Note: the PDK is modified. The flow below ran on IHP SG13G2 with a modified .lib file, in which the cells' delays, pin capacitances and power were randomly rescaled. The results are therefore not those of the original IHP SG13G2. The other PDK files (.lef, .gds, wire RC) are unchanged.

**src/rtl/chaser_monitor.sv**
```systemverilog
// Monitors an 8-bit LED chaser pattern: tracks the lit position and rotation direction,
// locks onto a steady chase, and counts steps and faults once locked.
module chaser_monitor #(
  parameter int unsigned LOCK_STEPS = 4,
  parameter int unsigned HOLD_MAX   = 16
) (
  input  logic        clk,
  input  logic        rst,
  input  logic        enable,
  input  logic [7:0]  leds,
  output logic        onehot,
  output logic [2:0]  pos,
  output logic        dir,
  output logic        locked,
  output logic [15:0] step_count,
  output logic        err,
  output logic [7:0]  err_count
);

  localparam int unsigned RUN_W  = $clog2(LOCK_STEPS + 1);
  localparam int unsigned HOLD_W = $clog2(HOLD_MAX + 1);

  typedef enum logic [1:0] {IDLE, ACQUIRE, LOCKED, ERROR} state_t;

  state_t            state, state_nx;
  logic [7:0]        prev, prev_nx;
  logic [RUN_W-1:0]  run, run_nx, run_inc;
  logic [HOLD_W-1:0] hold_cnt, hold_nx, hold_inc;

  logic        onehot_nx, dir_nx, locked_nx, err_nx;
  logic [2:0]  pos_nx, sample_idx;
  logic [15:0] step_count_nx;
  logic [7:0]  err_count_nx;

  logic sample_oh, prev_oh, changed, left, right, step_fwd, hold_hit;

  always_comb begin
    sample_idx = '0;
    for (int unsigned i = 0; i < 8; i++) begin
      if (leds[i]) sample_idx = 3'(i);
    end
  end

  always_comb begin
    sample_oh = (leds != '0) && ((leds & (leds - 8'd1)) == '0);
    prev_oh   = (prev != '0) && ((prev & (prev - 8'd1)) == '0);
    changed   = (leds != prev);
    left      = sample_oh && prev_oh && (leds == {prev[6:0], prev[7]});
    right     = sample_oh && prev_oh && (leds == {prev[0], prev[7:1]});
    step_fwd  = dir ? right : left;
    hold_inc  = (hold_cnt == HOLD_W'(HOLD_MAX)) ? hold_cnt : hold_cnt + 1'b1;
    hold_hit  = !changed && (hold_inc == HOLD_W'(HOLD_MAX));
    run_inc   = run + 1'b1;
  end

  always_comb begin
    state_nx      = state;
    prev_nx       = prev;
    run_nx        = run;
    hold_nx       = hold_cnt;
    onehot_nx     = onehot;
    pos_nx        = pos;
    dir_nx        = dir;
    step_count_nx = step_count;
    err_count_nx  = err_count;
    err_nx        = 1'b0;

    if (enable) begin
      prev_nx   = leds;
      hold_nx   = changed ? '0 : hold_inc;
      onehot_nx = sample_oh;
      if (sample_oh) pos_nx = sample_idx;

      unique case (state)
        IDLE, ERROR: begin
          if (sample_oh) begin
            state_nx = ACQUIRE;
            run_nx   = '0;
          end
        end
        ACQUIRE: begin
          if (!sample_oh) begin
            state_nx = IDLE;
          end else if (left || right) begin
            // The first step of a run picks the direction; later steps must agree or restart at 1.
            if (run == '0 || step_fwd) begin
              run_nx = run_inc;
              dir_nx = right;
              if (run_inc == RUN_W'(LOCK_STEPS)) state_nx = LOCKED;
            end else begin
              run_nx = RUN_W'(1);
              dir_nx = ~dir;
            end
          end else if (changed) begin
            run_nx = '0;
          end
        end
        LOCKED: begin
          if (step_fwd) begin
            step_count_nx = step_count + 16'd1;
          end else if (changed || !sample_oh || hold_hit) begin
            state_nx = ERROR;
            err_nx   = 1'b1;
            if (err_count != 8'hFF) err_count_nx = err_count + 8'd1;
          end
        end
        default: state_nx = IDLE;
      endcase
    end

    locked_nx = (state_nx == LOCKED);
  end

  always_ff @(posedge clk) begin
    if (rst) begin
      state      <= IDLE;
      prev       <= '0;
      run        <= '0;
      hold_cnt   <= '0;
      onehot     <= 1'b0;
      pos        <= '0;
      dir        <= 1'b0;
      locked     <= 1'b0;
      step_count <= '0;
      err        <= 1'b0;
      err_count  <= '0;
    end else begin
      state      <= state_nx;
      prev       <= prev_nx;
      run        <= run_nx;
      hold_cnt   <= hold_nx;
      onehot     <= onehot_nx;
      pos        <= pos_nx;
      dir        <= dir_nx;
      locked     <= locked_nx;
      step_count <= step_count_nx;
      err        <= err_nx;
      err_count  <= err_count_nx;
    end
  end

endmodule

```
**config.mk**
```make
export PLATFORM = ihp-sg13g2
export DESIGN_NAME = chaser_monitor
export DESIGN_NICKNAME = d
export VERILOG_FILES = /design/src/rtl/chaser_monitor.sv
export SDC_FILE = /design/constraint.sdc
export NUM_CORES = 1
export LEC_CHECK = 0
export ABC_AREA = 0
export BUFFER_PORTS_ARGS = -buffer_cell sg13g2_buf_2
export CELL_PAD_IN_SITES_DETAIL_PLACEMENT = 2
export CELL_PAD_IN_SITES_GLOBAL_PLACEMENT = 2
export CORE_UTILIZATION = 38
export CTS_CLUSTER_DIAMETER = 200
export CTS_CLUSTER_SIZE = 6
export DETAILED_ROUTE_END_ITERATION = 8
export GPL_ROUTABILITY_DRIVEN = 1
export GPL_TIMING_DRIVEN = 1
export LIB_FILES = /design/modified/sg13g2_stdcell_typ_1p20V_25C.lib
export PLACE_DENSITY = 0.83
export SLEW_MARGIN = 0
export SYNTH_ARGS = -nofsm -noshare
export SYNTH_HDL_FRONTEND = slang
export SYNTH_SLANG_ARGS = --single-unit
```
**constraint.sdc**
```tcl
create_clock -name clk -period 2.07 [get_ports clk]
set_input_delay 0.3105 -clock clk [delete_from_list [all_inputs] [get_ports clk]]
set_output_delay 0.3105 -clock clk [all_outputs]
set_load 0.01 [all_outputs]
```
**ihp-sg13g2_excerpts/config.mk**
```make
# Some lines of ihp-sg13g2/config.mk
# The design's config.mk overrides what is set with ?=.
export DONT_USE_CELLS += \
sg13g2_lgcp_1 \
sg13g2_sighold \
sg13g2_slgcp_1 \
sg13g2_dfrbp_2
export CORE_MARGIN ?= 17.5
export PLACE_DENSITY ?= 0.65
export MIN_ROUTING_LAYER    ?= Metal2
export MAX_ROUTING_LAYER    ?= Metal5
```
**ihp-sg13g2_excerpts/tech.lef**
```lef
# Some lines of ihp-sg13g2/lef/sg13g2_tech.lef
LAYER Metal1
  TYPE ROUTING ;
  DIRECTION HORIZONTAL ;
  PITCH 0.42 ;
  WIDTH 0.16 ;
END Metal1
LAYER Metal2
  TYPE ROUTING ;
  DIRECTION VERTICAL ;
  PITCH 0.48 ;
  WIDTH 0.20 ;
END Metal2
LAYER Metal3
  TYPE ROUTING ;
  DIRECTION HORIZONTAL ;
  PITCH 0.42 ;
  WIDTH 0.20 ;
END Metal3
LAYER Metal4
  TYPE ROUTING ;
  DIRECTION VERTICAL ;
  PITCH 0.48 ;
  WIDTH 0.20 ;
END Metal4
LAYER Metal5
  TYPE ROUTING ;
  DIRECTION HORIZONTAL ;
  PITCH 0.42 ;
  WIDTH 0.20 ;
END Metal5
# Some lines of ihp-sg13g2/lef/sg13g2_stdcell.lef
SITE CoreSite
  CLASS CORE ;
  SIZE 0.48 BY 3.78 ;
END CoreSite
```
**ihp-sg13g2_excerpts/setRC.tcl**
```tcl
# Some lines of ihp-sg13g2/setRC.tcl
# kohm/um and pF/um, for estimates until the routed wires are extracted.
set_layer_rc -layer Metal2 -resistance 2.53519E-03 -capacitance 1.69121E-04
set_layer_rc -layer Metal3 -resistance 1.54329E-03 -capacitance 1.82832E-04
set_layer_rc -layer Metal4 -resistance 6.31424E-04 -capacitance 1.66454E-04
set_layer_rc -layer Metal5 -resistance 6.84051E-04 -capacitance 8.57431E-05
set_wire_rc -signal -resistance 2.07259E-03 -capacitance 1.73072E-04
set_wire_rc -clock -resistance 2.48603E-03 -capacitance 1.44812E-04
```
**ihp-sg13g2_excerpts/modified/cells.lib**
```liberty
/* modified .lib: these are not the original PDK's values */
/* Excerpt of the modified library that the flow read. Cells: for some kinds of gate, the type with
   the most instances after synthesis of run 1. It also covers part of the worst setup path after
   synthesis of run 1. Delay tables are given for some arcs of that path, cut to the rows and
   columns near its slews and loads. Of an arc's conditions, only those that set its delay on the
   path are kept. The other tables are samples, cut to their first index points. Other cells,
   attributes and tables are omitted. */
/* /design/modified/sg13g2_stdcell_typ_1p20V_25C.lib (modified) */
library (sg13g2_stdcell_typ_1p20V_25C) {
  delay_model : table_lookup;
  capacitive_load_unit (1,pf);
  leakage_power_unit : "1pW";
  time_unit : "1ns";
  voltage_unit : "1V";
  nom_voltage : 1.2;
  power_lut_template (POWER_7x7ds1) {
    variable_1 : input_transition_time;
    variable_2 : total_output_net_capacitance;
  }
  lu_table_template (TIMING_DELAY_7x7ds1) {
    variable_1 : input_net_transition;
    variable_2 : total_output_net_capacitance;
  }
  power_lut_template (passive_POWER_7x1ds1) {
    variable_1 : input_transition_time;
  }
  cell (sg13g2_a21oi_1) {
    area : 9.072;
    cell_leakage_power : 114.477;
    pin (Y) {
      direction : "output";
      function : "!((A1*A2)+B1)";
      max_capacitance : 0.3;
      internal_power () {
        related_pin : "B1";
        rise_power (POWER_7x7ds1) {
          index_1 ("0.0186, 0.0966");
          index_2 ("0.001, 0.0234, 0.039");
          values ( \
            "0.00297645, 0.00357032, 0.00351554", \
            "0.00289756, 0.00324001, 0.00330376" \
          );
        }
      }
    }
    pin (A1) {
      direction : "input";
      capacitance : 0.00286322;
    }
    pin (A2) {
      direction : "input";
      capacitance : 0.00289702;
    }
    pin (B1) {
      direction : "input";
      capacitance : 0.00273438;
    }
  }
  cell (sg13g2_a221oi_1) {
    area : 14.5152;
    pin (Y) {
      direction : "output";
      function : "!((A1*A2)+(B1*B2)+C1)";
      max_capacitance : 0.3;
      timing () {
        related_pin : "B1";
        timing_sense : negative_unate;
        timing_type : combinational;
        when : "(A1 * !A2 * B2 * !C1)";
        cell_rise (TIMING_DELAY_7x7ds1) {
          index_1 ("0.0186, 0.0966, 0.174");
          index_2 ("0.001, 0.0234");
          values ( \
            "0.0753941, 0.234023", \
            "0.096463, 0.257501", \
            "0.111853, 0.278014" \
          );
        }
      }
    }
    pin (A1) {
      direction : "input";
      capacitance : 0.00281822;
    }
    pin (A2) {
      direction : "input";
      capacitance : 0.00285235;
    }
    pin (B1) {
      direction : "input";
      capacitance : 0.0027783;
    }
    pin (B2) {
      direction : "input";
      capacitance : 0.00286956;
    }
    pin (C1) {
      direction : "input";
      capacitance : 0.0027131;
    }
  }
  cell (sg13g2_and2_1) {
    area : 9.072;
    cell_leakage_power : 174.765;
    pin (X) {
      direction : "output";
      function : "(A*B)";
      max_capacitance : 0.3;
      timing () {
        related_pin : "A";
        timing_sense : positive_unate;
        timing_type : combinational;
        cell_rise (TIMING_DELAY_7x7ds1) {
          index_1 ("0.0186, 0.0966");
          index_2 ("0.001, 0.0234, 0.039");
          values ( \
            "0.0510491, 0.104013, 0.137664", \
            "0.0758351, 0.129549, 0.163141" \
          );
        }
      }
    }
    pin (A) {
      direction : "input";
      capacitance : 0.00239001;
    }
    pin (B) {
      direction : "input";
      capacitance : 0.00238395;
    }
  }
  cell (sg13g2_buf_1) {
    area : 7.2576;
    cell_leakage_power : 127.968;
    pin (X) {
      direction : "output";
      function : "A";
      max_capacitance : 0.3;
    }
    pin (A) {
      direction : "input";
      capacitance : 0.00233129;
    }
  }
  cell (sg13g2_buf_4) {
    area : 14.5152;
    pin (X) {
      direction : "output";
      function : "A";
      max_capacitance : 1.2;
      timing () {
        related_pin : "A";
        timing_sense : positive_unate;
        timing_type : combinational;
        cell_fall (TIMING_DELAY_7x7ds1) {
          index_1 ("0.0186, 0.0966, 0.174, 0.3294");
          index_2 ("0.001, 0.0936");
          values ( \
            "0.0524535, 0.106383", \
            "0.0838699, 0.138646", \
            "0.104601, 0.16113", \
            "0.134101, 0.194699" \
          );
        }
      }
    }
    pin (A) {
      direction : "input";
      capacitance : 0.00381321;
    }
  }
  cell (sg13g2_dfrbpq_1) {
    area : 48.9888;
    cell_leakage_power : 357.361;
    pin (Q) {
      direction : "output";
      function : "IQ";
      max_capacitance : 0.3;
      timing () {
        related_pin : "CLK";
        timing_sense : non_unate;
        timing_type : rising_edge;
        cell_rise (TIMING_DELAY_7x7ds1) {
          index_1 ("0.0186, 0.0966, 0.174");
          index_2 ("0.001, 0.0234, 0.039");
          values ( \
            "0.204769, 0.290238, 0.346982", \
            "0.253987, 0.34021, 0.397106", \
            "0.287613, 0.373677, 0.430559" \
          );
        }
      }
    }
    pin (CLK) {
      direction : "input";
      capacitance : 0.00218805;
      internal_power () {
        rise_power (passive_POWER_7x1ds1) {
          index_1 ("0.0186, 0.0966, 0.174");
          values ( \
            "0.0145818, 0.0140719, 0.0141067" \
          );
        }
      }
    }
    pin (D) {
      direction : "input";
      capacitance : 0.0011215;
    }
    pin (RESET_B) {
      direction : "input";
      capacitance : 0.00401846;
    }
    ff (IQ,IQN) {
      clear : "RESET_B'";
      clocked_on : "CLK";
      next_state : "D";
    }
  }
  cell (sg13g2_inv_1) {
    area : 5.4432;
    cell_leakage_power : 76.8639;
    pin (Y) {
      direction : "output";
      function : "!(A)";
      max_capacitance : 0.3;
      timing () {
        related_pin : "A";
        timing_sense : negative_unate;
        timing_type : combinational;
        cell_rise (TIMING_DELAY_7x7ds1) {
          index_1 ("0.0186, 0.0966");
          index_2 ("0.001, 0.0234, 0.039");
          values ( \
            "0.0203591, 0.0840479, 0.126856", \
            "0.0394351, 0.126105, 0.170619" \
          );
        }
      }
    }
    pin (A) {
      direction : "input";
      capacitance : 0.00338359;
    }
  }
  cell (sg13g2_mux2_1) {
    area : 18.144;
    cell_leakage_power : 211.852;
    pin (X) {
      direction : "output";
      function : "(!S*A0)+(S*A1)";
      max_capacitance : 0.3;
      timing () {
        related_pin : "S";
        timing_sense : negative_unate;
        timing_type : combinational;
        when : "(A0 * !A1)";
        cell_fall (TIMING_DELAY_7x7ds1) {
          index_1 ("0.0186, 0.0966");
          index_2 ("0.001, 0.0234");
          values ( \
            "0.130291, 0.192403", \
            "0.161672, 0.223717" \
          );
        }
      }
    }
    pin (A0) {
      direction : "input";
      capacitance : 0.00241908;
    }
    pin (A1) {
      direction : "input";
      capacitance : 0.00250961;
    }
    pin (S) {
      direction : "input";
      capacitance : 0.00439377;
    }
  }
  cell (sg13g2_nand2_1) {
    area : 7.2576;
    cell_leakage_power : 56.8719;
    pin (Y) {
      direction : "output";
      function : "!(A*B)";
      max_capacitance : 0.3;
    }
    pin (A) {
      direction : "input";
      capacitance : 0.0034054;
    }
    pin (B) {
      direction : "input";
      capacitance : 0.00351418;
    }
  }
  cell (sg13g2_nand3_1) {
    area : 9.072;
    pin (Y) {
      direction : "output";
      function : "!(A*B*C)";
      max_capacitance : 0.3;
      timing () {
        related_pin : "B";
        timing_sense : negative_unate;
        timing_type : combinational;
        cell_fall (TIMING_DELAY_7x7ds1) {
          index_1 ("0.0186, 0.0966, 0.174");
          index_2 ("0.001, 0.0234, 0.039");
          values ( \
            "0.0490496, 0.173552, 0.259112", \
            "0.0729568, 0.20522, 0.291212", \
            "0.0887219, 0.234242, 0.321736" \
          );
        }
      }
    }
    pin (A) {
      direction : "input";
      capacitance : 0.00339813;
    }
    pin (B) {
      direction : "input";
      capacitance : 0.0035512;
    }
    pin (C) {
      direction : "input";
      capacitance : 0.00351542;
    }
  }
  cell (sg13g2_nor2_1) {
    area : 7.2576;
    cell_leakage_power : 93.7036;
    pin (Y) {
      direction : "output";
      function : "!(A+B)";
      max_capacitance : 0.3;
    }
    pin (A) {
      direction : "input";
      capacitance : 0.00282783;
    }
    pin (B) {
      direction : "input";
      capacitance : 0.00271473;
    }
  }
  cell (sg13g2_nor3_2) {
    area : 16.3296;
    pin (Y) {
      direction : "output";
      function : "!(A+B+C)";
      max_capacitance : 0.6;
      timing () {
        related_pin : "C";
        timing_sense : negative_unate;
        timing_type : combinational;
        cell_rise (TIMING_DELAY_7x7ds1) {
          index_1 ("0.0186, 0.0966, 0.174");
          index_2 ("0.001, 0.0468");
          values ( \
            "0.0537056, 0.29409", \
            "0.0806518, 0.328093", \
            "0.0971977, 0.3636" \
          );
        }
      }
    }
    pin (A) {
      direction : "input";
      capacitance : 0.00535651;
    }
    pin (B) {
      direction : "input";
      capacitance : 0.00534917;
    }
    pin (C) {
      direction : "input";
      capacitance : 0.00518182;
    }
  }
  cell (sg13g2_o21ai_1) {
    area : 9.072;
    cell_leakage_power : 98.7792;
    pin (Y) {
      direction : "output";
      function : "!((A1+A2)*B1)";
      max_capacitance : 0.3;
      timing () {
        related_pin : "A1";
        timing_sense : negative_unate;
        timing_type : combinational;
        cell_rise (TIMING_DELAY_7x7ds1) {
          index_1 ("0.0186, 0.0966");
          index_2 ("0.001, 0.0234");
          values ( \
            "0.0608258, 0.203501", \
            "0.086767, 0.232989" \
          );
        }
      }
    }
    pin (A1) {
      direction : "input";
      capacitance : 0.00370871;
    }
    pin (A2) {
      direction : "input";
      capacitance : 0.00367466;
    }
    pin (B1) {
      direction : "input";
      capacitance : 0.00353059;
    }
  }
  cell (sg13g2_or3_1) {
    area : 12.7008;
    cell_leakage_power : 146.308;
    pin (X) {
      direction : "output";
      function : "(A+B+C)";
      max_capacitance : 0.3;
      timing () {
        related_pin : "A";
        timing_sense : positive_unate;
        timing_type : combinational;
        cell_rise (TIMING_DELAY_7x7ds1) {
          index_1 ("0.0186, 0.0966, 0.174");
          index_2 ("0.001, 0.0234");
          values ( \
            "0.0839233, 0.171856", \
            "0.137075, 0.22552", \
            "0.173211, 0.263076" \
          );
        }
      }
    }
    pin (A) {
      direction : "input";
      capacitance : 0.00274988;
    }
    pin (B) {
      direction : "input";
      capacitance : 0.00267929;
    }
    pin (C) {
      direction : "input";
      capacitance : 0.00254726;
    }
  }
  cell (sg13g2_tiehi) {
    area : 7.2576;
    cell_leakage_power : 65.6147;
    pin (L_HI) {
      direction : "output";
      function : "1";
    }
  }
  cell (sg13g2_xor2_1) {
    area : 14.5152;
    cell_leakage_power : 182.969;
    pin (X) {
      direction : "output";
      function : "(A^B)";
      max_capacitance : 0.3;
      timing () {
        related_pin : "A";
        timing_sense : positive_unate;
        timing_type : combinational;
        when : "!B";
        cell_fall (TIMING_DELAY_7x7ds1) {
          index_1 ("0.0186, 0.0966");
          index_2 ("0.001, 0.0234, 0.039");
          values ( \
            "0.0981757, 0.167093, 0.206756", \
            "0.130572, 0.200624, 0.240485" \
          );
        }
      }
      internal_power () {
        related_pin : "B";
        rise_power (POWER_7x7ds1) {
          index_1 ("0.0186, 0.0966, 0.174");
          index_2 ("0.001, 0.0234, 0.039");
          values ( \
            "0.00979645, 0.00921921, 0.00892078", \
            "0.00883572, 0.00875919, 0.00856638", \
            "0.00862114, 0.00865034, 0.00850884" \
          );
        }
      }
    }
    pin (A) {
      direction : "input";
      capacitance : 0.00465367;
    }
    pin (B) {
      direction : "input";
      capacitance : 0.00415984;
    }
  }
}
```
# results with the modified .lib
# The excerpt's cells in the synthesized netlist of run 1
# synth_cell_usage
lib_cell	count	total_area_um2
dfrbpq_1	49	2400.5
nand2_1	42	304.8
a21oi_1	36	326.6
xor2_1	31	450.0
nor2_1	30	217.7
o21ai_1	21	190.5
inv_1	20	108.9
nand3_1	10	90.7
buf_1	9	65.3
or3_1	8	101.6
and2_1	7	63.5
a221oi_1	4	58.1
buf_4	4	58.1
mux2_1	3	54.4
nor3_2	1	16.3
tiehi	1	7.3
types not in the excerpt (16)	90	1063.0
all cells	366	5577.2

# Slew, load and delay along the worst setup path after synthesis of run 1
# No wires, ideal clock.
# synth_launch
path_type	input-to-reg
port_arrival_ns	0.3105
# synth_arcs
lib_cell	pins	edge_in_out	input_slew_ns	fanout	load_cap_pF	arc_delay_ns
buf_4	A -> X	fall -> fall	0.0000	9	0.0308	0.0623
xor2_1	A -> X	fall -> fall	0.0316	1	0.0054	0.1172
nor4_2	A -> Y	fall -> rise	0.0831	2	0.0071	0.1962
nand3_1	B -> Y	rise -> fall	0.1468	2	0.0061	0.1155
a221oi_1	B1 -> Y	fall -> rise	0.0825	1	0.0027	0.1051
buf_2	A -> X	rise -> rise	0.0844	7	0.0248	0.1047
nand4_1	B -> Y	rise -> fall	0.0529	7	0.0183	0.2046
buf_4	A -> X	fall -> fall	0.2182	10	0.0360	0.1348
nor3_2	C -> Y	fall -> rise	0.0410	1	0.0044	0.0796
mux2_1	S -> X	rise -> fall	0.0833	1	0.0011	0.1567
# synth_path_end
arrival_ns	1.5871
required_time_ns	1.9117
slack_ns	0.3245

# results with the modified .lib
==> results of run 1 <==
what timing repair did:
item                       4_1_cts  5_1_grt
setup endpoints to repair        0       18
gates resized for setup          0        3
setup buffers                    0        4
cells in the final DEF, fill, tap and decap left out:
cell,instances
nor2b_1,9
or3_1,8
a221oi_1,4
buf_2,43
nand2_1,42
dfrbpq_1,47
nor3_2,1
buf_4,9
tiehi,49
xnor2_1,4
nor4_1,5
nand3_1,10
o21ai_1,21
dfrbpq_2,2
nor4_2,7
nand2b_1,8
mux2_1,3
and2_1,7
a21oi_1,36
nor2_1,30
xor2_1,31
and4_1,3
a22oi_1,6
and3_1,4
a21o_1,6
or4_1,1
nand3b_1,3
nand4_1,8
inv_1,20
buf_1,34
or2_1,7
nor3_1,14
per-layer routing:
| metal | vias to the layer above | part of all wire |
|---|---|---|
| Metal5 | - | 0 |
| Metal4 | 0 | 0.011 |
| Metal3 | 26 | 0.41 |
| Metal2 | 1232 | 0.58 |
| Metal1 | 1475 | - |
kinds of logic after synthesis:
kind of cell	Yosys count	share of synthesized area
AOI/OAI and AO/OA	73	0.128
xor gates and xnor gates	35	0.0911
buffers and inverters	38	0.0576
DFF	49	0.430
muxes	3	0.00976
other	1	0.00130
and+or+nand+nor	167	0.281
sequential cells by signal, indices dropped and copies added (netlist names):
| name | count |
|---|---|
| pos | 3 |
| run | 3 |
| prev | 8 |
| err | 1 |
| err_count | 8 |
| hold_cnt | 5 |
| onehot | 1 |
| state | 2 |
| step_count | 16 |
| dir | 1 |
| locked | 1 |
critical path, stage by stage (launching register included):
cell	delay, ns
dfrbpq_1	0.36
xor2_1	0.16
nor4_2	0.24
nand3b_1	0.14
a221oi_1	0.14
buf_2	0.12
buf_1	0.08
buf_1	0.14
nand3_1	0.13
nand2b_1	0.11
o21ai_1	0.08
where the power goes:
part           internal, uW  switching (uW)
Combinational          63.6            79.4
Sequential             1700            9.18
Clock                   272             209
Total                  2040             297
through the flow:
step,cell area (um^2),utilization
2_1_floorplan,5930,-
4_1_cts,6450,0.457
5_1_grt,6500,0.460
3_3_place_gp,6270,0.444
3_5_place_dp,6270,0.444
6_report,6500,0.460
final timing paths:
path | start | endpoint | slack [ns] | depth (start not counted)
setup / recovery | prev[3]$_SDFFE_PP0P_ | run[2]$_SDFFE_PP0P_ | 0.21 | 10
hold / removal | rst | err_count[1]$_SDFFE_PP0P_ | 0.27 | 2
setup reg to reg | prev[3]$_SDFFE_PP0P_ | run[2]$_SDFFE_PP0P_ | 0.21 | 10
hold reg to reg | pos[2]$_SDFFE_PP0P_ | pos[2]$_SDFFE_PP0P_ | 0.36 | 2
final cells by class:
cell class | instances | share of cell area
clock buffers | 16 | 0.0279
inverters | 20 | 0.0168
multi-input cells | 278 | 0.440
flip-flops and latches | 49 | 0.370
tie cells | 49 | 0.0547
repair buffers | 70 | 0.0902
==> flow_summary.toml, run 1 <==
[synthesis]
yosysTopAreaCell = "dfrbpq_1"
synth-main-ff-cell = "dfrbpq_1"
synthesis.area_um2 = 5580
synth_seq_cells = 49
yosys.area.top_type_share = 0.430
synth_common_cells = "dfrbpq_1, nand2_1, a21oi_1"
yosysMostFrequentCell = "dfrbpq_1"
synth_cell_types = 32
synth_seq_area_share = 0.430
yosysWarnings = 1
synthCells = 366
syn-mean-instance-area_um2 = 15.2
yosys-top-cells-area = "dfrbpq_1, xor2_1, a21oi_1"

[timing]
drv_fanout = 0
tightest_slew_ns = 0.323
timing.setup.tns_ns = 0
hold_slack_ns = 0.268
setup_violations = 0
period_share = 0.900
grt_setup_unrepaired = "no"
fmax_mhz = 537
fin_ws_ns = 0.207
finalClockSkew_ns = 0.00705
finalMaxSlewViolations = 0
fin_crit_ns = 1.86
hold_viol = 0
slew_headroom = 0.871

[floorplanning]
die_h_um = 156
n_tap_cell = 0
die-width_um = 156
ios = 42
fp-row-count = 31
start_util = 0.395
core_um2 = 14100
dieArea_um2 = 24400

[worst_setup_path]
critPathLaunchType = "register"
crit_arrival_ns = 1.89
required_ns = 2.10
cp_max_fo = 8
crit_type = "reg -> reg"
critPathCaptureType = "register"

[detailed_routing]
route.metal4.wl_um = 137
drc = 0
routed_wl_um = 12200
metal2_length_um = 7050
metal3WireLength_um = 4980
drt-wirelength-per-cell_um = 25.2
vias = 2733
ant_nets = 0
drtIter0Drc = 124
vias_per_cell = 5.67
firstDrtPassIters = 4

[power_and_ir_drop]
vdd_drop_max_uv = 3090
leakage_uw = 0.533
power.density_nw_per_um2 = 360
p_total_uw = 2340

[run]
maxCapViolations = 0

[placement]
dpl.hpwl_um = 9630
dp_cells = 462
port_buffers = 41
pre_cts_ws_ns = 0.0438
gp_congestion = 0.483

[cts]
ctsHtreeMaxLevel = 3
clockBufferDepth = 2
cts_made_buffers = 9
hold_buffers = 0
cts.sink_count = 49
clock_latency_ns = 0.20
cts_tree = "built"
cts.clk_slew.worst_paths_ns = 0.04
root_buffer = "buf_4"

[finish]
final_cells = 482
fin_nets = 488
diodes = 0
area_delta_synth_final_pct = 16.5
multi_input_area_um2 = 2860
area.sequential_um2 = 2400
filler_cell_count = 962
post_route_cells_drive_above_1_share = 0.129

[grt]
antenna_found_initial = 0
grt_usage = 0.0709
grt_overflow = 0
use_metal4 = 0
grt_pass1_vias = 3017
top_usage_layer = "Metal2"
metal2_usage = 0.188
grt_max_degree = 9
grt_pass1_wl_um = 19800
grt_use_metal3 = 0.105

[min_path]
hold_class = "in -> reg"

[run_status]
status = "completed"
No activity file was read; power rests on OpenSTA's default activity.
==> run 2: changes to the inputs <==
CELL_PAD_IN_SITES_DETAIL_PLACEMENT = 1   (was 2)
PLACE_DENSITY = unset   (was 0.83)
PLACE_DENSITY_LB_ADDON = 0.1   (was unset)
# results with the modified .lib
==> flow_summary.toml, run 2 (synthesized netlist as in run 1, its figures left out) <==
[grt]
grt_pass1_vias = 2946
grt_overflow = 0
grt_max_degree = 9
grt_usage = 0.0660
antenna_found_initial = 0
grt_pass1_wl_um = 18400

[min_path]
hold_depth = 2
min_from = "rst"
hold_class = "in -> reg"
min_to = "step_count[12]$_SDFFE_PP0P_"

[worst_setup_path]
worst-path-buf-inv = 3
crit_top_cell = "buf_2"
crit_type = "reg -> reg"
r2r_end = "step_count[6]$_SDFFE_PP0P_"
cpLargestDelayFamily = "simple AND/OR/NAND/NOR gates"
crit_arrival_ns = 1.93
critPathLaunchType = "register"
crit_cells = 10
crit_path_top_delay_cell = "dfrbpq_1"
path_cells = "xor2_1 -> nor4_2 -> nand3b_1 -> a221oi_1 -> buf_2 -> nand4_1 -> buf_2 -> buf_1 -> or3_1 -> a21oi_1"
regToRegSetupSlack_ns = 0.17
r2r_cells = 10
required_ns = 2.10
critPathCaptureType = "register"
cpPeakStageDelay_ns = 0.39
cp_max_fo = 8
reg2reg_from = "prev[4]$_SDFFE_PP0P_"

[power_and_ir_drop]
p_total_uw = 2330
power.density_nw_per_um2 = 361
vdd_drop_max_uv = 2890
leakage_uw = 0.492

[cts]
clockBufferDepth = 2
cts_made_buffers = 9
hold_buffers = 0
cts_tree = "built"
cts.sink_count = 49
root_buffer = "buf_4"
cts.clk_slew.worst_paths_ns = 0.04
clock_latency_ns = 0.19
ctsHtreeMaxLevel = 3

[timing]
period_share = 0.917
drv_fanout = 0
grt_setup_unrepaired = "no"
slew_headroom = 0.838
finalMaxSlewViolations = 0
fin_ws_ns = 0.171
finalClockSkew_ns = 0.00499
hold_slack_ns = 0.298
setup_violations = 0
hold_viol = 0
timing.setup.tns_ns = 0
fmax_mhz = 527
tightest_slew_ns = 0.406
fin_crit_ns = 1.90

[finish]
filler_cell_count = 1042
reg.largest.list = "step_count x16, err_count x8, prev x8"
post_route_cells_drive_above_1_share = 0.129
fin_nets = 485
top_register = "step_count"
final_common_cell = "tiehi"
area_delta_synth_final_pct = 15.9
final_util = 0.458
largest_register_ffs = 16
diodes = 0
final_cell_mix = "tiehi, dfrbpq_1, buf_2"

[detailed_routing]
drt-wirelength-per-cell_um = 23.9
drc = 0
ant_nets = 0
vias = 2727
vias_per_cell = 5.69
drtIter0Drc = 139
routed_wl_um = 11400
firstDrtPassIters = 4

[placement]
port_buffers = 41
dpl.hpwl_um = 8810
pre_cts_ws_ns = 0.138
gp_congestion = 0.487

[floorplanning]
ios = 42
fp-row-count = 31
dieArea_um2 = 24400
n_tap_cell = 0
start_util = 0.395
die-width_um = 156
core_um2 = 14100
die_h_um = 156

[run]
maxCapViolations = 0

[run_status]
status = "completed"
## run 2: cell count changes in the layout (fill, tap and decap cells not counted)
cell and delta:
buf_2 +1, nor4_2 -1, nor4_1 +1, buf_1 -4
## run 2: repair_timing
| action | in CTS | in global routing |
|---|---|---|
| gates resized for setup | 0 | 2 |
| endpoints found under the setup margin | 0 | 6 |
| setup buffers | 0 | 2 |
## run 2: routing by layer
layer / wire length, um / vias to the layer above / GRT usage
Metal2: 6400 / 1224 / 0.173
Metal1: - / 1471 / -
Metal3: 4870 / 32 / 0.0995
Metal4: 161 / 0 / 0
Metal5: 0 / - / 0
## run 2: layout make-up
cell class / count / area, um^2 / area share
clock buffer: 16 / 181 / 0.0281
timing repair buffer: 67 / 566 / 0.0876
inverter: 20 / 109 / 0.0168
sequential: 49 / 2400 / 0.372
tie: 49 / 356 / 0.0550
multi-input combinational: 278 / 2850 / 0.441
## run 2: where the power goes
| group | total [uW] | internal (uW) | switching [uW] |
|---|---|---|---|
| registers | 1720 | 1700 | 11.4 |
| clock network | 479 | 272 | 207 |
| logic | 138 | 62.3 | 75.5 |
## run 2: through the flow
step           area, um^2  std cells
6_report             6460        479
3_3_place_gp         6260        461
2_1_floorplan        5930        414
5_1_grt              6460        479
3_5_place_dp         6260        461
4_1_cts              6440        477
## run 2: worst max-delay path by stage
stage                            endpoint                 start  slack (ns)
3_5_place_dp   step_count[6]$_SDFFE_PP0P_               leds[1]        0.14
2_1_floorplan  step_count[4]$_SDFFE_PP0P_               leds[4]        0.32
3_3_place_gp    err_count[3]$_SDFFE_PP0P_  prev[1]$_SDFFE_PP0P_        0.17
4_1_cts         err_count[3]$_SDFFE_PP0P_  prev[1]$_SDFFE_PP0P_        0.12
5_1_grt        step_count[7]$_SDFFE_PP0P_  prev[4]$_SDFFE_PP0P_       0.007
6_report       step_count[6]$_SDFFE_PP0P_  prev[4]$_SDFFE_PP0P_        0.17
## run 2: worst reg2reg max path: stages (launching register included)
cell and delay, ns:
dfrbpq_1 0.39, xor2_1 0.15, nor4_2 0.22, nand3b_1 0.15, a221oi_1 0.14, buf_2 0.12
nand4_1 0.10, buf_2 0.10, buf_1 0.12, or3_1 0.19, a21oi_1 0.06
==> run 3: changes to the inputs <==
BUFFER_PORTS_ARGS = -buffer_cell sg13g2_buf_4   (was -buffer_cell sg13g2_buf_2)
# results with the modified .lib
==> flow_summary.toml, run 3 (synthesized netlist as in run 1, its figures left out) <==
[cts]
clockBufferDepth = 2
root_buffer = "buf_4"
cts_made_buffers = 9
cts.sink_count = 49
hold_buffers = 0
clock_latency_ns = 0.19
cts_tree = "built"
ctsHtreeMaxLevel = 3
cts.clk_slew.worst_paths_ns = 0.04

[power_and_ir_drop]
p_total_uw = 2330
power.density_nw_per_um2 = 346
leakage_uw = 0.489
vdd_drop_max_uv = 4440

[timing]
finalMaxSlewViolations = 0
hold_viol = 0
slew_headroom = 0.891
fin_crit_ns = 1.90
fmax_mhz = 525
finalClockSkew_ns = 0.00390
setup_violations = 0
period_share = 0.920
grt_setup_unrepaired = "no"
tightest_slew_ns = 0.273
drv_fanout = 0
timing.setup.tns_ns = 0

[finish]
final_common_cell = "buf_4"
area_delta_synth_final_pct = 20.5
largest_register_ffs = 16
fin_nets = 487
final_cell_mix = "buf_4, dfrbpq_1, tiehi"
reg.largest.list = "step_count x16, err_count x8, prev x8"
filler_cell_count = 1010
post_route_cells_drive_above_1_share = 0.127
diodes = 0
top_register = "step_count"

[floorplanning]
dieArea_um2 = 24400
die_h_um = 156
ios = 42
core_um2 = 14100
start_util = 0.395
fp-row-count = 31
die-width_um = 156
n_tap_cell = 0

[min_path]
hold_class = "in -> reg"

[grt]
grt_usage = 0.0654
grt_overflow = 0
grt_pass1_wl_um = 18300
grt_pass1_vias = 2864
antenna_found_initial = 0
grt_max_degree = 9

[placement]
gp_congestion = 0.488
dpl.hpwl_um = 8780
port_buffers = 41

[worst_setup_path]
cp_max_fo = 8
crit_type = "reg -> reg"
crit_arrival_ns = 1.93
required_ns = 2.10
critPathCaptureType = "register"
critPathLaunchType = "register"
regToRegSetupSlack_ns = 0.17

[detailed_routing]
drc = 0
drtIter0Drc = 118
firstDrtPassIters = 4
vias = 2704
routed_wl_um = 11200
vias_per_cell = 5.62
ant_nets = 0
drt-wirelength-per-cell_um = 23.2

[run]
maxCapViolations = 0

[run_status]
status = "completed"
[run 3: changes by cell type in the layout (fill, tap and decap cells not counted), sizes merged]
cell  previous run  this run
buf             83        85
[run 3: through the flow]
stage / area, um^2 / std cells / hold slack (ns) / util / worst slack (ns)
6_report: 6720 / 481 / 0.309 / 0.476 / 0.165
5_1_grt: 6720 / 481 / 0.288 / 0.476 / 0.0292
3_3_place_gp: 6500 / 463 / 0.345 / 0.460 / 0.145
4_1_cts: 6680 / 479 / 0.297 / 0.473 / 0.0878
2_1_floorplan: 5930 / 414 / 0.341 / - / 0.325
3_5_place_dp: 6500 / 463 / 0.342 / 0.460 / 0.114
[run 3: per-layer routing]
metal   vias up  GRT usage  wire, um
Metal5        -          0         0
Metal3       15     0.0986      4690
Metal4        0          0        56
Metal2     1219      0.171      6410
Metal1     1470          -         -
[run 3: path summary, 6_finish.rpt]
kind                                            from                    endpoint  depth (start not counted)
worst max-delay path            prev[5]$_SDFFE_PP0P_  step_count[9]$_SDFFE_PP0P_                          9
worst min-delay path                         leds[6]        prev[6]$_SDFFE_PP0P_                          3
worst max register to register  prev[5]$_SDFFE_PP0P_  step_count[9]$_SDFFE_PP0P_                          9
worst min register to register   pos[2]$_SDFFE_PP0P_         pos[2]$_SDFFE_PP0P_                          2
[run 3: worst max-delay path, cell delays in order, from the launching register on]
cell and delay (ns):
dfrbpq_1 0.38, xor2_1 0.15, nor4_2 0.24, nand3b_1 0.15, a221oi_1 0.13, buf_2 0.13
nand4_1 0.12, buf_1 0.17, or3_1 0.21, a21oi_1 0.07
[run 3: final cells by class]
class	instances	area, um^2	area share
inverter	20	109	0.0162
tie	49	356	0.0529
clock buffer	16	181	0.0270
timing repair buffer	69	802	0.119
sequential	49	2400	0.357
multi-input combinational	278	2870	0.427
[run 3: power breakdown]
group          switching, uW  internal (uW)
Combinational           79.1           69.8
Sequential              8.76           1700
Clock                    195            271
Total                    282           2040
[run 3: timing repair]
item,CTS,global route
gates resized for setup,0,2
endpoints found under the setup margin,0,4
setup buffers,0,2
